===== src/rtl/wb_pkg.sv =====
// Shared types for the GPR writeback writer: write modes, queue entry, byte alignment.
package wb_pkg;

  localparam int NGPR = 8;
  localparam int AW   = $clog2(NGPR);
  localparam int DW   = 16;

  typedef enum logic [1:0] {
    WM_NONE = 2'b00,
    WM_LO   = 2'b01,
    WM_HI   = 2'b10,
    WM_FULL = 2'b11
  } wmode_t;

  typedef struct packed {
    logic [AW-1:0] dest;
    logic [DW-1:0] data;
    wmode_t        mode;
  } wb_entry_t;

  // Byte results arrive in the low byte; the high lane is written from data[15:8].
  function automatic logic [DW-1:0] align_data(wmode_t m, logic [DW-1:0] x);
    case (m)
      WM_FULL: return x;
      WM_LO:   return {8'h00, x[7:0]};
      WM_HI:   return {x[7:0], 8'h00};
      default: return '0;
    endcase
  endfunction

endpackage


===== src/rtl/wb_fifo.sv =====
// Two-entry synchronous FIFO of writeback entries; exposes head and tail for hazard compares.
import wb_pkg::*;

module wb_fifo #(
  parameter int DEPTH = 2
) (
  input  logic      clk,
  input  logic      rst,
  input  logic      push_i,
  input  wb_entry_t push_dat_i,
  input  logic      pop_i,
  output logic      full_o,
  output logic      empty_o,
  output wb_entry_t head_o,
  output logic      head_vld_o,
  output wb_entry_t tail_o,
  output logic      tail_vld_o
);

  wb_entry_t  mem_q [2];
  logic       wr_ptr_q, wr_ptr_d;
  logic       rd_ptr_q, rd_ptr_d;
  logic [1:0] cnt_q, cnt_d;
  logic       push_ok, pop_ok;

  assign full_o  = (cnt_q == 2'(DEPTH));
  assign empty_o = (cnt_q == 2'd0);
  assign push_ok = push_i && !full_o;
  assign pop_ok  = pop_i && !empty_o;

  always_comb begin
    wr_ptr_d = wr_ptr_q ^ push_ok;
    rd_ptr_d = rd_ptr_q ^ pop_ok;
    cnt_d    = cnt_q + {1'b0, push_ok} - {1'b0, pop_ok};
  end

  always_ff @(posedge clk) begin
    if (rst) begin
      wr_ptr_q <= 1'b0;
      rd_ptr_q <= 1'b0;
      cnt_q    <= 2'd0;
      mem_q[0] <= '0;
      mem_q[1] <= '0;
    end else begin
      wr_ptr_q <= wr_ptr_d;
      rd_ptr_q <= rd_ptr_d;
      cnt_q    <= cnt_d;
      if (push_ok) mem_q[wr_ptr_q] <= push_dat_i;
    end
  end

  // Tail is only meaningful when both slots hold entries.
  assign head_o     = mem_q[rd_ptr_q];
  assign head_vld_o = !empty_o;
  assign tail_o     = mem_q[~rd_ptr_q];
  assign tail_vld_o = (cnt_q == 2'd2);

endmodule


===== src/rtl/wb_writer.sv =====
// Writeback writer: queues MEM/WB results, issues one GPR write per cycle, exports pending-write scoreboard.
// Optional forwarding of pending full-width results is enabled with WB_FWD_EN.
import wb_pkg::*;

module wb_writer #(
  parameter int DEPTH = 2
) (
  input  logic          clk,
  input  logic          rst,
  input  logic          in_valid,
  output logic          in_ready,
  input  logic [AW-1:0] in_dest,
  input  logic [DW-1:0] in_data,
  input  logic [1:0]    in_mode,
  input  logic          hold,
  output logic [AW-1:0] d,
  output logic [DW-1:0] wr,
  output logic [1:0]    w_en,
  input  logic [AW-1:0] q0,
  input  logic [AW-1:0] q1,
  output logic          busy0,
  output logic          busy1
`ifdef WB_FWD_EN
  ,
  output logic          fwd0_valid,
  output logic [DW-1:0] fwd0_data,
  output logic          fwd1_valid,
  output logic [DW-1:0] fwd1_data
`endif
);

  wb_entry_t in_ent, head, tail, out_q, out_d;
  logic      full, empty, head_vld, tail_vld, push, pop, out_vld;

  assign in_ready = !full;
  assign push     = in_valid && in_ready && (wmode_t'(in_mode) != WM_NONE);
  assign pop      = !hold && !empty;

  always_comb begin
    in_ent.dest = in_dest;
    in_ent.mode = wmode_t'(in_mode);
    in_ent.data = align_data(wmode_t'(in_mode), in_data);
  end

  wb_fifo #(.DEPTH(DEPTH)) u_fifo (
    .clk        (clk),
    .rst        (rst),
    .push_i     (push),
    .push_dat_i (in_ent),
    .pop_i      (pop),
    .full_o     (full),
    .empty_o    (empty),
    .head_o     (head),
    .head_vld_o (head_vld),
    .tail_o     (tail),
    .tail_vld_o (tail_vld)
  );

  // Output register loads an idle write whenever nothing drains, so a write never repeats.
  always_comb begin
    out_d = '0;
    if (pop) out_d = head;
  end

  always_ff @(posedge clk) begin
    if (rst) out_q <= '0;
    else     out_q <= out_d;
  end

  assign d       = out_q.dest;
  assign wr      = out_q.data;
  assign w_en    = out_q.mode;
  assign out_vld = (out_q.mode != WM_NONE);

  function automatic logic pending(logic [AW-1:0] q, logic ov, wb_entry_t o,
                                   logic hv, wb_entry_t h, logic tv, wb_entry_t t);
    return (ov && o.dest == q) || (hv && h.dest == q) || (tv && t.dest == q);
  endfunction

  assign busy0 = pending(q0, out_vld, out_q, head_vld, head, tail_vld, tail);
  assign busy1 = pending(q1, out_vld, out_q, head_vld, head, tail_vld, tail);

`ifdef WB_FWD_EN
  // Later checks override earlier ones: tail is newest, then head, then output register.
  function automatic logic [DW:0] fwd_pick(logic [AW-1:0] q, logic ov, wb_entry_t o,
                                           logic hv, wb_entry_t h, logic tv, wb_entry_t t);
    wb_entry_t sel;
    logic      hit;
    sel = '0;
    hit = 1'b0;
    if (ov && o.dest == q) begin hit = 1'b1; sel = o; end
    if (hv && h.dest == q) begin hit = 1'b1; sel = h; end
    if (tv && t.dest == q) begin hit = 1'b1; sel = t; end
    if (hit && sel.mode == WM_FULL) return {1'b1, sel.data};
    return '0;
  endfunction

  assign {fwd0_valid, fwd0_data} = fwd_pick(q0, out_vld, out_q, head_vld, head, tail_vld, tail);
  assign {fwd1_valid, fwd1_data} = fwd_pick(q1, out_vld, out_q, head_vld, head, tail_vld, tail);
`endif

endmodule

===== config.mk =====
export PLATFORM = ihp-sg13g2
export DESIGN_NAME = wb_writer
export DESIGN_NICKNAME = d
export VERILOG_FILES = /design/src/rtl/wb_pkg.sv /design/src/rtl/wb_fifo.sv /design/src/rtl/wb_writer.sv
export SDC_FILE = /design/constraint.sdc
export NUM_CORES = 1
export LEC_CHECK = 0
export ABC_AREA = 1
export BUFFER_PORTS_ARGS = -buffer_cell sg13g2_buf_2
export CORE_MARGIN = 20
export CORE_UTILIZATION = 40
export CTS_BUF_LIST = sg13g2_buf_8 sg13g2_buf_16
export CTS_CLUSTER_SIZE = 8
export DETAILED_ROUTE_END_ITERATION = 8
export PLACE_DENSITY_LB_ADDON = 0.05
export REMOVE_ABC_BUFFERS = 1
export SLEW_MARGIN = 10
export SYNTH_ARGS = -nofsm -noshare
export SYNTH_HDL_FRONTEND = slang
export SYNTH_SLANG_ARGS = --single-unit

===== constraint.sdc =====
create_clock -name clk -period 0.8 [get_ports clk]
set_input_delay 0.08 -clock clk [delete_from_list [all_inputs] [get_ports clk]]
set_output_delay 0.08 -clock clk [all_outputs]
set_load 0.02 [all_outputs]

### Word level (Yosys, flattened, before mapping)

Memory sizes are Yosys's and may differ from the RTL's. A register that Yosys moved wholly into a read port is not among the register bits.
Cells that the tools add are included.
W data, S select, Z words.

* bits in registers: 25
* bits in latches: 0
* bits in writable memories: 42
* bits in read-only memories: 0
* bits of input ports: 31
* output and inout bits: 24
* logic and storage cells: 56
* memories kept: 1

Memories
* u_fifo.mem_q: depth 2, bits a word 21, rd ports 2, clocked after memory_dff 1, wr ports 2, line wb_fifo.sv:20 `wb_entry_t mem_q [2];`

* add/sub/neg operators: 2
* multiply operators: 0
* divide/modulo/power cells: 0
* $lt $le $gt $ge: 0
* equal/unequal tests: 10
* shifts and indexed selects: 0
* muxes and demuxes: 10
* bitwise gates (word level): 4
* reduce and logical (&&, ||, !) cells: 23

Operators with widths (count)
* $pmux W16 S3: 1
* $mux W21: 1
* $reduce_or A21 Y1: 1
* $eq A3 B3 Y1: 6
* $logic_and A1 B1 Y1: 11
* $mux W1: 8
* $eq A2 B2 Y1 const B: 3
* $logic_or A1 B1 Y1: 4
* $reduce_bool A2 Y1: 2
* $logic_not A1 Y1: 3
* $add A2 B1 Y2: 1
* $eq A2 B1 Y1 const B: 1
* $logic_not A2 Y1: 1
* $not A1 Y1: 2
* $reduce_or A2 Y1: 1
* $sub A2 B1 Y2: 1
* $xor A1 B1 Y1: 2

### Depth between registers and ports, before layout

Gate-level depths: netlist of run 1.

* depth in word-level cells: 10
* depth in mapped cells: 10
* depth with buffers taken out: 8

### Cells and area by module

A second synthesis of run 1 with hierarchy kept.

* cells, all modules: 458
* area, all modules: 6638.9 um^2

By module, submodules not included
* wb_fifo: times used 1, cells an instance 313, area an instance 4454.4 um^2, sequential area each 2253.5 um^2
* wb_writer: times used 1, cells an instance 145, area an instance 2184.5 um^2, sequential area each 1028.8 um^2

### Least setup slack after synthesis of run 1

No wires, ideal clock.

* path type: flip-flop to output port
* from: register u_fifo.rd_ptr_q
* to: output busy0
* data arrival time: 833 ps
* required time: 720 ps
* path slack: -113 ps
* stages on the path, launching flop included: 10
* buffers on the path: 2
* path through: dfrbpq_1 > buf_4 > inv_2 > buf_4 > nand2_1 > nand2_1 > nand2_1 > nor2b_1 > nand2_1 > nand3_1

* longest elaborated chain between the ends: 5

Ends and longest elaborated chain
* start: declaration: line wb_fifo.sv:22 `logic rd_ptr_q, rd_ptr_d;`
* start signal: assignment: line wb_fifo.sv:46 `rd_ptr_q <= rd_ptr_d;`
* $not A1 Y1: line wb_fifo.sv:55 `assign tail_o = mem_q[~rd_ptr_q];`
* $mem_v2 Z2 W21
* $eq A3 B3 Y1: line wb_writer.sv:77 `return (ov && o.dest == q) || (hv && h.dest == q) || (tv && t.dest == q);`
* $logic_and A1 B1 Y1: line wb_writer.sv:77
* $logic_or A1 B1 Y1: line wb_writer.sv:77
* end: declaration: line wb_writer.sv:21 `output logic busy0,`

No other way between the ends.

### Worst setup path after layout of run 1

Ends and elaborated chain as after synthesis.

==> results.txt, run 1 <==
The number of max-fanout violations in the final report came out at 1. The final critical path time including I/O delays and setup is 1.193 ns. The clock input transition at the sequential cells of the worst setup and hold paths is ~0.03 ns. The timing-limited maximum frequency is roughly 840 MHz. The number of buffers created by CTS came out at 17. The first-pass GRT wire length is slightly below 20000 um. The HPWL after detailed placement came out at about 9600 um. Along the worst path, the maximum fanout reaches 4. The worst reg-to-reg path cell count came out at 10. The xor/xnor share of the synthesized area came out at 0.9590%. At the pin with the least slew margin, the transition time is about 0.22 ns. The power density over the cells is roughly 1100 mW/mm^2. The count of endpoints failing setup in the final report came out at 61. The global placer's final weighted congestion came out at between 0.5 and 0.6.

The switching power of the nets is between 1500 and 2000 uW. Clock tree synthesis found a total of 67 sinks. The count of TritonRoute iterations in the first routing pass came out at 4. The fraction of synthesized area in multiplexers is 0%. The switching part of the total came out at between 10% and 20%. The worst setup path is of the register to output pin kind. Of the total synthesized cell area, the portion taken by AND, OR, NAND and NOR gates is 29.37%. CTS built an H-tree with a depth of 4.

The type of element launching the critical path is a register. The net count of the finished layout came out at ~660. The placement-stage cell area came out at 0.007454 mm^2. The complex-gate fraction of the synthesized area came out at 8.450%. Using the TritonRoute via totals, the vias-per-cell ratio works out to 4.870. The final reports fail on fanout limit, setup timing. The logic gate share of total power came out at just under 8%. In the routed design, unresolved DRC markers number 0. The area growth from synthesis to layout is 52.47%. Pin placement for this block handled 55 I/O pins. The count of nets left with antenna violations once routing finished came out at 0. For this run, the share of the core covered by cells in the final layout is 64.36%. The sequential group share of total power came out at between 40% and 50%.

The initial antenna violation count is 0. Entering global routing, the biggest net connects 17 pins. TritonCTS built the clock tree. The core box area is 0.01434 mm^2. The max-slew violation count was 0. The later pin in the worst-skew pair is clocked with a latency of approximately 0.29 ns.

In the finished design, the share of the clock period the worst path needs comes to 149.2%. The summed area of non-filler cells in the final layout is 0.009232 mm^2. In the post-route analysis, the smallest setup slack over all paths is -0.3935 ns.

The worst-case register-to-register setup slack is -0.24 ns. Cell internal power was estimated by the tool at just over 8000 uW. The headroom to the max-slew limit came out at about nine tenths. The worst hold path terminates at u_fifo.mem_q[1][6]. Of the total power, the clock network draws between 40% and 50%. The die area came out at around 0.027 mm^2.

The gate count of the mapped netlist came out at roughly 420. The area of the multi-input gates is around 0.0027 mm^2. The startpoint identified for the worst register-to-register timing path is u_fifo.cnt_q[0]. Once placement completed, the tool counted placed cells totaling a little under 600.

STA classifies the critical path endpoint as an output pin. The critical path data arrival time came out at between 1 and 1.5 ns. Setup repair after global routing could not meet its margin everywhere. The number of diodes came out at 0.

The post-route non-filler standard cell count is between 600 and 700. The synthesis warning total is 1. The post-detailed-routing wire length came out at around 13000 um.

The die is 163.0 um wide. The number of cells on the worst hold path came out at 4. For this configuration, the core starts out at a cell density of a little over two fifths. The leakage power total came out at between 0.3 and 0.4 uW. The via count of the first global-routing pass is 3277. Of the synthesized area, sequential elements account for 54.21%.

The routed layout has roughly 3100 vias. The detailed router finished its first iteration with 119 violations. The number of rows created at floorplan came out at 31. The required time of the critical path is 0.72 ns. By area the synthesized netlist is led by sg13g2_dfrbpq_1 (54%), sg13g2_nand2_1 (18%), sg13g2_nand3_1 (5.2%). The total overflow left after global routing is 0. The clock passes through at most 2 buffers.

The run finished, with violations left. The fraction of final layout cells with drive strength greater than 1 came out at between 30 and 40%. The proportion of netlist area held by the largest area contributor came out at a little over half. The average size of a mapped cell is about 14 um^2. The number of synthesized register bits is between 60 and 70. The cell area after synthesis is 0.006055 mm^2.

The hold violation total from the final report came out at 0. The overall die height came out at 163.0 um. The beginning of the worst hold path is in_data[4].

The root buffer cell is sg13g2_buf_8. Across the run, the number of max-cap violations was 0. The worst min-delay path class is input pin to register.

The average wire per cell in the routed design is a little under 20 um. The design received a total of 0 well taps at floorplan. The area taken by flip-flops and latches came out at between 0.003 and 0.004 mm^2. The number of different library cells in the post-synthesis netlist is 22. The overall routing resource usage is under 10%.

The number of input and output port buffers inserted is 54. The largest total area in the synthesized netlist belongs to sg13g2_dfrbpq_1. Clock skew on the completed layout was measured at between 0.007 and 0.008 ns. The worst register-to-register path ends at u_fifo.mem_q[0][11]. IR analysis of the VDD net gives a maximum drop of 21.75 mV. The layout filler cell count is ~770. By area, the combinational part of the netlist is dominated by simple AND/OR/NAND/NOR gates.
-- layout make-up --
cell class | count | share of cell area, %
Clock buffer | 17 | 8.117
Clock inverter | 13 | 0.7665
Inverter | 45 | 2.889
Multi-Input combinational cell | 287 | 28.93
Sequential cell | 67 | 35.59
Tie cell | 67 | 5.267
Timing Repair Buffer | 141 | 18.44
-- routing by layer --
metal   up-vias  wire [um]  track usage, %
Metal1     1737          -               -
Metal2     1327       7162           16.88
Metal3       38       5345           10.69
Metal4        0        160               0
Metal5        -          0               0
-- registers in the layout, summed over array words and instances, names as in the netlist --
register / cells
u_fifo.rd_ptr_q: 1
d: 3
wr: 16
u_fifo.cnt_q: 2
u_fifo.wr_ptr_q: 1
u_fifo.mem_q: 42
w_en: 2
-- power by group through the flow --
stage,logic (uW),clock network [uW],registers [uW]
2_1_floorplan,260,0,4730
3_5_place_dp,543,0,4730
3_3_place_gp,538,0,4730
6_report,749,4240,4700
4_1_cts,666,4330,4700
5_1_grt,823,4460,4710
-- critical path, stage by stage, from the launching register on --
cell and delay [ns]:
sg13g2_dfrbpq_2 0.25, sg13g2_buf_8 0.10, sg13g2_nand2_2 0.06, sg13g2_buf_1 0.07, sg13g2_nand3_1 0.03, sg13g2_nand2_1 0.05
sg13g2_nor2_1 0.06, sg13g2_nand2_1 0.05, sg13g2_nand3_1 0.04, sg13g2_buf_2 0.11
-- synth_stat cells --
cell and n:
sg13g2_o21ai_1 30, sg13g2_tiehi 1, sg13g2_nor3_2 1, sg13g2_buf_2 6
sg13g2_nand4_1 2, sg13g2_nand2_2 1, sg13g2_xnor2_1 3, sg13g2_nor2b_1 4
sg13g2_inv_2 1, sg13g2_inv_1 44, sg13g2_a21oi_1 24, sg13g2_nand2_1 148
sg13g2_nand2b_1 18, sg13g2_dfrbpq_1 67, sg13g2_xor2_1 1, sg13g2_nor3_1 1
sg13g2_nor2b_2 1, sg13g2_nor2_1 16, sg13g2_buf_1 8, sg13g2_nand3_1 35
sg13g2_a22oi_1 2, sg13g2_buf_4 4
-- what timing repair did --
item / CTS / global route
endpoints found under the hold margin: 7 / 0
setup buffers: 14 / 7
hold buffers: 4 / 0
setup endpoints to repair: 67 / 70
pin swaps: 14 / 9
resized for setup: 79 / 59
-- cell usage in the layout (no fill, tap or decap) --
cell type / count
sg13g2_tiehi: 67
sg13g2_buf_8: 30
sg13g2_nand2_1: 99
sg13g2_nor2_1: 6
sg13g2_xor2_1: 1
sg13g2_nor2b_1: 4
sg13g2_dlygate4sd3_1: 4
sg13g2_buf_2: 68
sg13g2_nor3_1: 1
sg13g2_inv_2: 2
sg13g2_buf_1: 38
sg13g2_a22oi_1: 2
sg13g2_o21ai_1: 30
sg13g2_dfrbpq_2: 2
sg13g2_nor2_2: 10
sg13g2_nand2b_2: 1
sg13g2_nand2b_1: 17
sg13g2_nand4_1: 2
sg13g2_a21oi_2: 19
sg13g2_nor2b_2: 1
sg13g2_buf_4: 1
sg13g2_nor3_2: 1
sg13g2_a21oi_1: 5
sg13g2_inv_8: 1
sg13g2_nand2_2: 50
sg13g2_buf_16: 17
sg13g2_inv_4: 1
sg13g2_inv_1: 54
sg13g2_dfrbpq_1: 65
sg13g2_xnor2_1: 3
sg13g2_nand3_1: 35
-- kinds of logic after synthesis --
family	after synthesis
and+or+nand+nor	227
DFF	67
buffers and inverters	63
AOI/OAI and AO/OA	56
xor gates and xnor gates	4
other	1
-- stage by stage --
step                TNS [ns]  worst slack [ns]  hold WS (ns)  total power (uW)
CTS                   -9.524           -0.3842       0.01304              9695
global route          -13.20           -0.4908       0.02234              9989
detailed placement    -8.419           -0.1842        0.2512              5274
finish                -9.952           -0.3935       0.03995              9695
global placement      -6.304           -0.1454        0.2498              5267
floorplan             -23.12           -0.5464        0.1387              4994
-- worst max-delay path by stage --
stage | endpoint | slack (ns) | start | depth (start not counted)
after floorplan | u_fifo.mem_q[0][0] | -0.55 | u_fifo.cnt_q[0] | 7
after global placement | u_fifo.mem_q[1][2] | -0.15 | u_fifo.cnt_q[1] | 6
after detailed placement | u_fifo.mem_q[1][16] | -0.18 | in_mode[0] | 8
after CTS | busy0 | -0.38 | u_fifo.rd_ptr_q | 9
after global routing | busy1 | -0.49 | u_fifo.rd_ptr_q | 9
final | busy0 | -0.39 | u_fifo.rd_ptr_q | 9
(Power assumes the default switching activity.)
==> run 2, diff against run 1 <==
--- a/config.mk
+++ b/config.mk
@@ -8,12 +8,11 @@
 export ABC_AREA = 1
 export BUFFER_PORTS_ARGS = -buffer_cell sg13g2_buf_2
 export CORE_MARGIN = 20
-export CORE_UTILIZATION = 40
+export CORE_UTILIZATION = 51
 export CTS_BUF_LIST = sg13g2_buf_8 sg13g2_buf_16
 export CTS_CLUSTER_SIZE = 8
 export DETAILED_ROUTE_END_ITERATION = 8
 export PLACE_DENSITY_LB_ADDON = 0.05
-export REMOVE_ABC_BUFFERS = 1
 export SLEW_MARGIN = 10
 export SYNTH_ARGS = -nofsm -noshare
 export SYNTH_HDL_FRONTEND = slang
==> results.txt, run 2 (synthesized netlist as in run 1, its figures left out) <==
The clock tree from TritonCTS is built. The critical path data arrival time came out at 1.10 ns (about the same). The detailed-route DRC error count came to 0 (unchanged).

The tap cell instance count is 0 (unchanged). The largest driver fanout on the critical path came out at 8 (+4). Ranked by flip-flop count, first place goes to u_fifo.mem_q.

The HPWL after detailed placement came to 9473 um (-1.2%). The most common library cell in the layout ignoring fill and taps is sg13g2_nand2_1. The worst clock skew was 0.003849 ns (-0.003423 ns).

The utilization of the core after routing came out at 79.90% (+16 points). The global placer's final weighted congestion came to 0.5280 (+2.8%). The average wire per cell in the routed design is 23.31 um (+17%). The number of sinks handled by clock tree synthesis is 67 (unchanged). The number of buffers created by CTS came out at 17 (unchanged).

The count of nets left with antenna violations after detail routing is 0 (unchanged). The final critical path time including I/O delays and setup is 1.177 ns (-0.01630 ns). The clock input transition at the sequential cells of the worst setup and hold paths was 0.03 ns (about the same). The overall die height is 149.0 um (-8.6%). The max-slew violation count came out at 0 (unchanged). The measured slew at the worst slew-check pin is 0.2594 ns (+0.03776 ns). The worst setup path is launched from a register. The timing-limited maximum frequency is 849.5 MHz (+1.4%). The number of levels in the clock H-tree came out at 4 (unchanged). The largest net degree at the start of global routing is 17 (unchanged). The area of the multi-input gates came out at 0.002680 mm^2 (+0.34%). The die area came out at 0.02219 mm^2 (-17%). The worst reg-to-reg path cell count came out at 10 (unchanged). The number of diodes is 0 (unchanged). The root buffer cell is sg13g2_buf_8. The number of max-capacitance violations reported came out at 0 (unchanged).

Tracing the worst setup path back leads to its startpoint at u_fifo.rd_ptr_q. From synthesis to final layout, the design area changed by 51.51%. The largest voltage drop on the vdd net came out at 15.74 mV (-28%). The initial antenna violation count is 0 (unchanged). The iteration-0 DRC count of the detailed router came to 282 (+140%). The final reports fail on fanout limit, setup timing. The startpoint identified for the worst hold timing path is in_data[4]. The critical setup path kind is register to output pin. The number of flip-flops under the largest register name is 42 (unchanged). The destination of the worst register-to-register timing path is u_fifo.mem_q[1][17].

The flow ran to the end, but the final reports show violations. The number of rows created at floorplan was 28 (-9.7%). The hold-critical path endpoint is u_fifo.mem_q[0][6]. The number of input and output port buffers inserted came out at 54 (unchanged).

The worst-case register-to-register setup slack came out at -0.35 ns (-0.11 ns). The first-pass GRT wire length is 20120 um (+1.2%). The hold violation total from the final report is 0 (unchanged). The count of endpoints failing setup in the final report was 68 (+11%).

The number of cells on the worst hold path is 4 (unchanged). The tightest min-delay check is of the input pin to register type. The count of TritonRoute iterations in the first routing pass came out at 4 (unchanged). The summed area of non-filler cells in the final layout came to 0.009174 mm^2 (-0.63%). The layout filler cell count came out at 452 (-41%). The core box area was 0.01148 mm^2 (-20%).

The post-detailed-routing wire length came out at 14380 um (+14%). The leakage power total is 0.2264 uW (-41%). The share of the clock period used by the worst path came to 147.1% (-2.0 points). The maximum count of clock buffers along a single path is 2 (unchanged). Setup repair after global routing could not meet its margin everywhere. The total congestion overflow was 0 (unchanged). The number of max-fanout violations in the final report is 1 (unchanged). The placement-stage cell area is 0.007425 mm^2 (-0.39%).

The area taken by flip-flops and latches is 0.003286 mm^2 (unchanged). The post-placement worst setup slack is -0.1878 ns (-0.003600 ns). The boundary pin count is 55 (unchanged). The overall routing resource usage is 8.319% (+1.6 points). The number of vias in the routed layout came out at 3250 (+4.8%). The startpoint identified for the worst register-to-register timing path is u_fifo.cnt_q[0]. The headroom to the max-slew limit is 89.65% (-1.5 points). The setup slack after layout was -0.3772 ns (+0.01630 ns). The detail-routed via count per cell is 5.267 (+8.2%).

The effective utilization at floorplan is 52.73% (+11 points). The via count of the first global-routing pass came out at 3098 (-5.5%). The required time of the critical path is 0.72 ns (about the same). Leaving out fill and tap cells, the most frequent cells in the layout are sg13g2_nand2_1 (98), sg13g2_tiehi (67), sg13g2_dfrbpq_1 (65). The net count of the finished layout came out at 637 (-3.0%). The die extent in x came out at 149.0 um (-8.6%). The fraction of final layout cells with drive strength greater than 1 came out at 33.06% (+1.0 points). The power density over the cells is 1064 mW/mm^2 (+1.3%). The worst setup path is captured at an output pin. The source-to-sink clock delay at the later pin of the worst-skew pair is 0.29 ns (about the same).
-- run 2: metal layers --
metal | wire, um | track usage [%] | up-vias
Metal5 | 6 | 0 | -
Metal4 | 724 | 0.08451 | 4
Metal3 | 5548 | 12.01 | 120
Metal2 | 8102 | 22.50 | 1431
Metal1 | - | - | 1695
-- run 2: critical path, cell delays in order (launching register included) --
cell and delay [ns]:
sg13g2_dfrbpq_2 0.19, sg13g2_buf_8 0.09, sg13g2_nand2_1 0.11, sg13g2_nand2_2 0.06, sg13g2_nand2_1 0.05, sg13g2_nand2_1 0.05
sg13g2_nor2b_2 0.03, sg13g2_nand2_1 0.03, sg13g2_nand3_1 0.08, sg13g2_buf_2 0.11
-- run 2: final cells by class --
type / count / area share, %
tie cells: 67 / 5.301
multi-input cells: 287 / 29.21
flip-flops and latches: 67 / 35.82
clock buffers: 17 / 8.169
inverters: 45 / 2.907
repair buffers: 121 / 17.82
clock inverters: 13 / 0.7714
-- run 2: worst max path at each step --
stage / to / slack (ns)
after global routing: busy1 / -0.45
after floorplan: u_fifo.mem_q[0][3] / -0.04
after global placement: busy1 / -0.14
after CTS: busy1 / -0.38
final: busy1 / -0.38
after detailed placement: u_fifo.mem_q[1][6] / -0.19
-- run 2: timing repair --
item / in CTS / in global routing
endpoints found under the hold margin: 8 / 0
hold buffers: 5 / 0
gates resized for setup: 65 / 68
endpoints found under the setup margin: 68 / 69
setup buffers: 8 / 5
pin swaps: 6 / 15
-- run 2: power by group --
part / switching (uW) / internal (uW)
Combinational: 416 / 364
Clock: 1250 / 3030
Sequential: 41.8 / 4660
-- run 2: metrics by stage --
stage                     instances  setup TNS, ns  power [uW]  hold WS (ns)
after CTS                       614         -7.294        9653       0.02484
after global routing            617         -17.01       10010       0.03860
final                           617         -14.24        9764       0.04061
after global placement          571         -4.670        5267        0.2534
after floorplan                 484         -1.275        5051        0.1387
after detailed placement        571         -6.475        5278        0.2583
==> run 3, diff against run 2 <==
--- a/config.mk
+++ b/config.mk
@@ -9,7 +9,6 @@
 export BUFFER_PORTS_ARGS = -buffer_cell sg13g2_buf_2
 export CORE_MARGIN = 20
 export CORE_UTILIZATION = 51
-export CTS_BUF_LIST = sg13g2_buf_8 sg13g2_buf_16
 export CTS_CLUSTER_SIZE = 8
 export DETAILED_ROUTE_END_ITERATION = 8
 export PLACE_DENSITY_LB_ADDON = 0.05
==> results.txt, run 3 (synthesized netlist as in run 1, its figures left out) <==
TritonCTS built the clock tree. The tap cell instance count came out at 0 (unchanged). The most used cell along the critical path is sg13g2_nand2_1. The area taken by flip-flops and latches is 0.003288 mm^2 (about the same). The post-placement worst setup slack came out at -0.1878 ns (unchanged). Setup repair after global routing could not meet its margin everywhere. The max-slew violation count came out at 0 (unchanged). The effective utilization at floorplan came out at 52.73% (unchanged). The number of rows created at floorplan came to 28 (unchanged).

The switching part of the total is 17.71% (+0.25 points). The power density over the cells is 912.1 mW/mm^2 (-14%). The post-detailed-routing wire length was 13040 um (-9.4%). The number of buffers created by CTS came to 17 (unchanged). The net count of the finished layout is 645 (+1.3%). The largest voltage drop on the vdd net is 11.72 mV (-26%). The clock power share is 31.9% (-12 points). The detailed-route DRC error count was 0 (unchanged).

The die extent in x came out at 149.0 um (unchanged). The critical setup path kind is register to output pin. The number of levels in the clock H-tree is 4 (unchanged).

The critical path data arrival time is 1.14 ns (+0.04 ns). The run finished, with violations left. The required time of the critical path came out at 0.72 ns (about the same).

On the critical path the largest part of the delay comes from simple AND/OR/NAND/NOR gates. The number of sinks handled by clock tree synthesis came out at 67 (unchanged). The signal on the critical path passes through buf_8, nand2_1, nand2_2, nand2b_1, nand2_1, nor2_1, nand2_1, nand3_1, buf_2. In this run the worst hold path is classified as input pin to register.

The average wire per cell in the routed design is 20.86 um (-11%). The HPWL after detailed placement came out at 9473 um (unchanged). The largest net degree at the start of global routing came out at 17 (unchanged). The die area came to 0.02219 mm^2 (unchanged). The count of buffering cells on the critical path with inverters included came to 2 (unchanged). The number of flip-flops under the largest register name is 42 (unchanged). The most common library cell in the layout ignoring fill and taps is sg13g2_nand2_1. The register with the most flip-flops in the final layout is u_fifo.mem_q. The overall die height is 149.0 um (unchanged). The initial antenna violation count is 0 (unchanged).

The internal power is 6552 uW (-19%). The number of max-fanout violations in the final report came out at 1 (unchanged). The core box area came out at 0.01148 mm^2 (unchanged). The global placer's final weighted congestion is 0.5280 (unchanged). The source-to-sink clock delay at the later pin of the worst-skew pair came out at 0.33 ns (+0.04 ns).

The setup slack after layout is -0.4169 ns (-0.03973 ns). The largest driver fanout on the critical path is 8 (unchanged). The type of element launching the critical path is a register.

The count of TritonRoute iterations in the first routing pass is 4 (unchanged). The area of the multi-input gates came out at 0.002605 mm^2 (-2.8%). Clock tree synthesis selected as its root buffer the cell sg13g2_buf_4. The utilization of the core after routing came out at 76.04% (-3.9 points).

The worst clock skew came out at 0.003856 ns (+0.000006410 ns). The first-pass GRT wire length is 19700 um (-2.1%). The leakage power total came to 0.2367 uW (+4.6%). In the layout the commonest cells are sg13g2_nand2_1 (105), sg13g2_buf_2 (68), sg13g2_tiehi (67). The fraction of final layout cells with drive strength greater than 1 is 30.08% (-3.0 points). The logic gate share of total power came out at 9.1% (+1.1 points). The maximum count of clock buffers along a single path was 2 (unchanged).

The clock input transition at the sequential cells of the worst setup and hold paths is 0.03 ns (about the same). The number of diodes came out at 0 (unchanged). The number of max-capacitance violations reported came out at 0 (unchanged). The switching power of the nets came to 1410 uW (-17%). For this design, the slowest cell found on the critical path is sg13g2_dfrbpq_2. The area growth from synthesis to layout is 44.20%. The overall routing resource usage is 8.044% (-0.27 points). The share of the clock period used by the worst path came to 152.1% (+5.0 points). The worst reg-to-reg path cell count is 10 (unchanged). The boundary pin count is 55 (unchanged). The largest stage delay on the critical path came to 0.20 ns (about the same). The number of cells on the worst hold path is 4 (unchanged).

The number of vias in the routed layout is 3065 (-5.7%). The element type at the critical path end is an output pin. The measured slew at the worst slew-check pin came out at 0.2558 ns (-0.003598 ns). The post-route non-filler standard cell count came to 625 (+1.3%).

The count of nets left with antenna violations after detail routing was 0 (unchanged). The sequential group share of total power was 58.9% (+11 points). The detail-routed via count per cell is 4.904 (-6.9%). The number of input and output port buffers inserted came out at 54 (unchanged).

The cell depth of the worst setup path came out at 9 (unchanged). The timing-limited maximum frequency came to 821.8 MHz (-3.3%). The checks that failed: fanout limit, setup timing. The layout filler cell count came out at 506 (+12%).

The via count of the first global-routing pass is 3127 (+0.94%). The headroom to the max-slew limit is 89.80% (+0.14 points). The iteration-0 DRC count of the detailed router came out at 163 (-42%). The count of placed standard cells including taps came out at 571 (unchanged).

The total congestion overflow is 0 (unchanged). The count of endpoints failing setup in the final report came out at 63 (-7.4%). The hold violation total from the final report is 0 (unchanged). The final critical path time including I/O delays and setup is 1.217 ns (+0.03973 ns).
==> run 3: cell count changes in the layout (fill, tap and decap cells not counted), sizes merged <==
cell         change
dlygate4sd3      +7
buf              +1
==> run 3: metal layers <==
metal | part of all wire, % | track usage, % | vias up | wire (um)
Metal5 | 0.084 | 0 | - | 11
Metal4 | 2.7 | 0 | 2 | 357
Metal3 | 41 | 12.15 | 48 | 5289
Metal2 | 57 | 21.13 | 1312 | 7377
Metal1 | - | - | 1703 | -
==> run 3: power groups by stage <==
stage | combinational, uW | clock (uW) | sequential (uW)
6_report | 728 | 2540 | 4690
5_1_grt | 793 | 2720 | 4690
4_1_cts | 644 | 2580 | 4690
3_5_place_dp | 545 | 0 | 4730
3_3_place_gp | 536 | 0 | 4730
2_1_floorplan | 325 | 0 | 4730
==> run 3: worst min-delay path: stages <==
cell	delay [ns]
sg13g2_buf_2	0.07
sg13g2_nand2_1	0.06
sg13g2_nand2b_1	0.07
sg13g2_nand2_1	0.04
==> run 3: timing repair <==
| item | 4_1_cts | 5_1_grt |
|---|---|---|
| setup endpoints to repair | 68 | 69 |
| setup buffers | 7 | 6 |
| resized for setup | 52 | 56 |
| pin swaps | 8 | 4 |
| hold buffers | 12 | 0 |
| hold endpoints to repair | 16 | 0 |
==> run 3: area by class of cell <==
type                    count  area share, %
repair buffers            129          18.64
tie cells                  67          5.569
flip-flops and latches     67          37.66
clock inverters            13         0.8105
clock buffers              17          4.489
inverters                  45          2.993
multi-input cells         287          29.84
==> run 3: worst paths after layout <==
check / from / endpoint / slack (ns)
max: u_fifo.rd_ptr_q / busy1 / -0.42
min: in_data[6] / u_fifo.mem_q[0][8] / 0.02
max reg2reg: u_fifo.cnt_q[0] / u_fifo.mem_q[1][16] / -0.30
min reg2reg: u_fifo.mem_q[0][5] / wr[3] / 0.30
==> run 3: per-stage QoR <==
| step | hold slack [ns] | power (uW) | area [um^2] | setup TNS [ns] |
|---|---|---|---|---|
| 6_report | 0.02225 | 7963 | 8731 | -12.18 |
| 5_1_grt | 0.01158 | 8211 | 8731 | -15.81 |
| 4_1_cts | 0.007834 | 7909 | 8413 | -7.793 |
| 3_5_place_dp | 0.2583 | 5278 | 7425 | -6.475 |
| 3_3_place_gp | 0.2534 | 5267 | 7425 | -4.670 |
| 2_1_floorplan | 0.1387 | 5051 | 6615 | -1.275 |
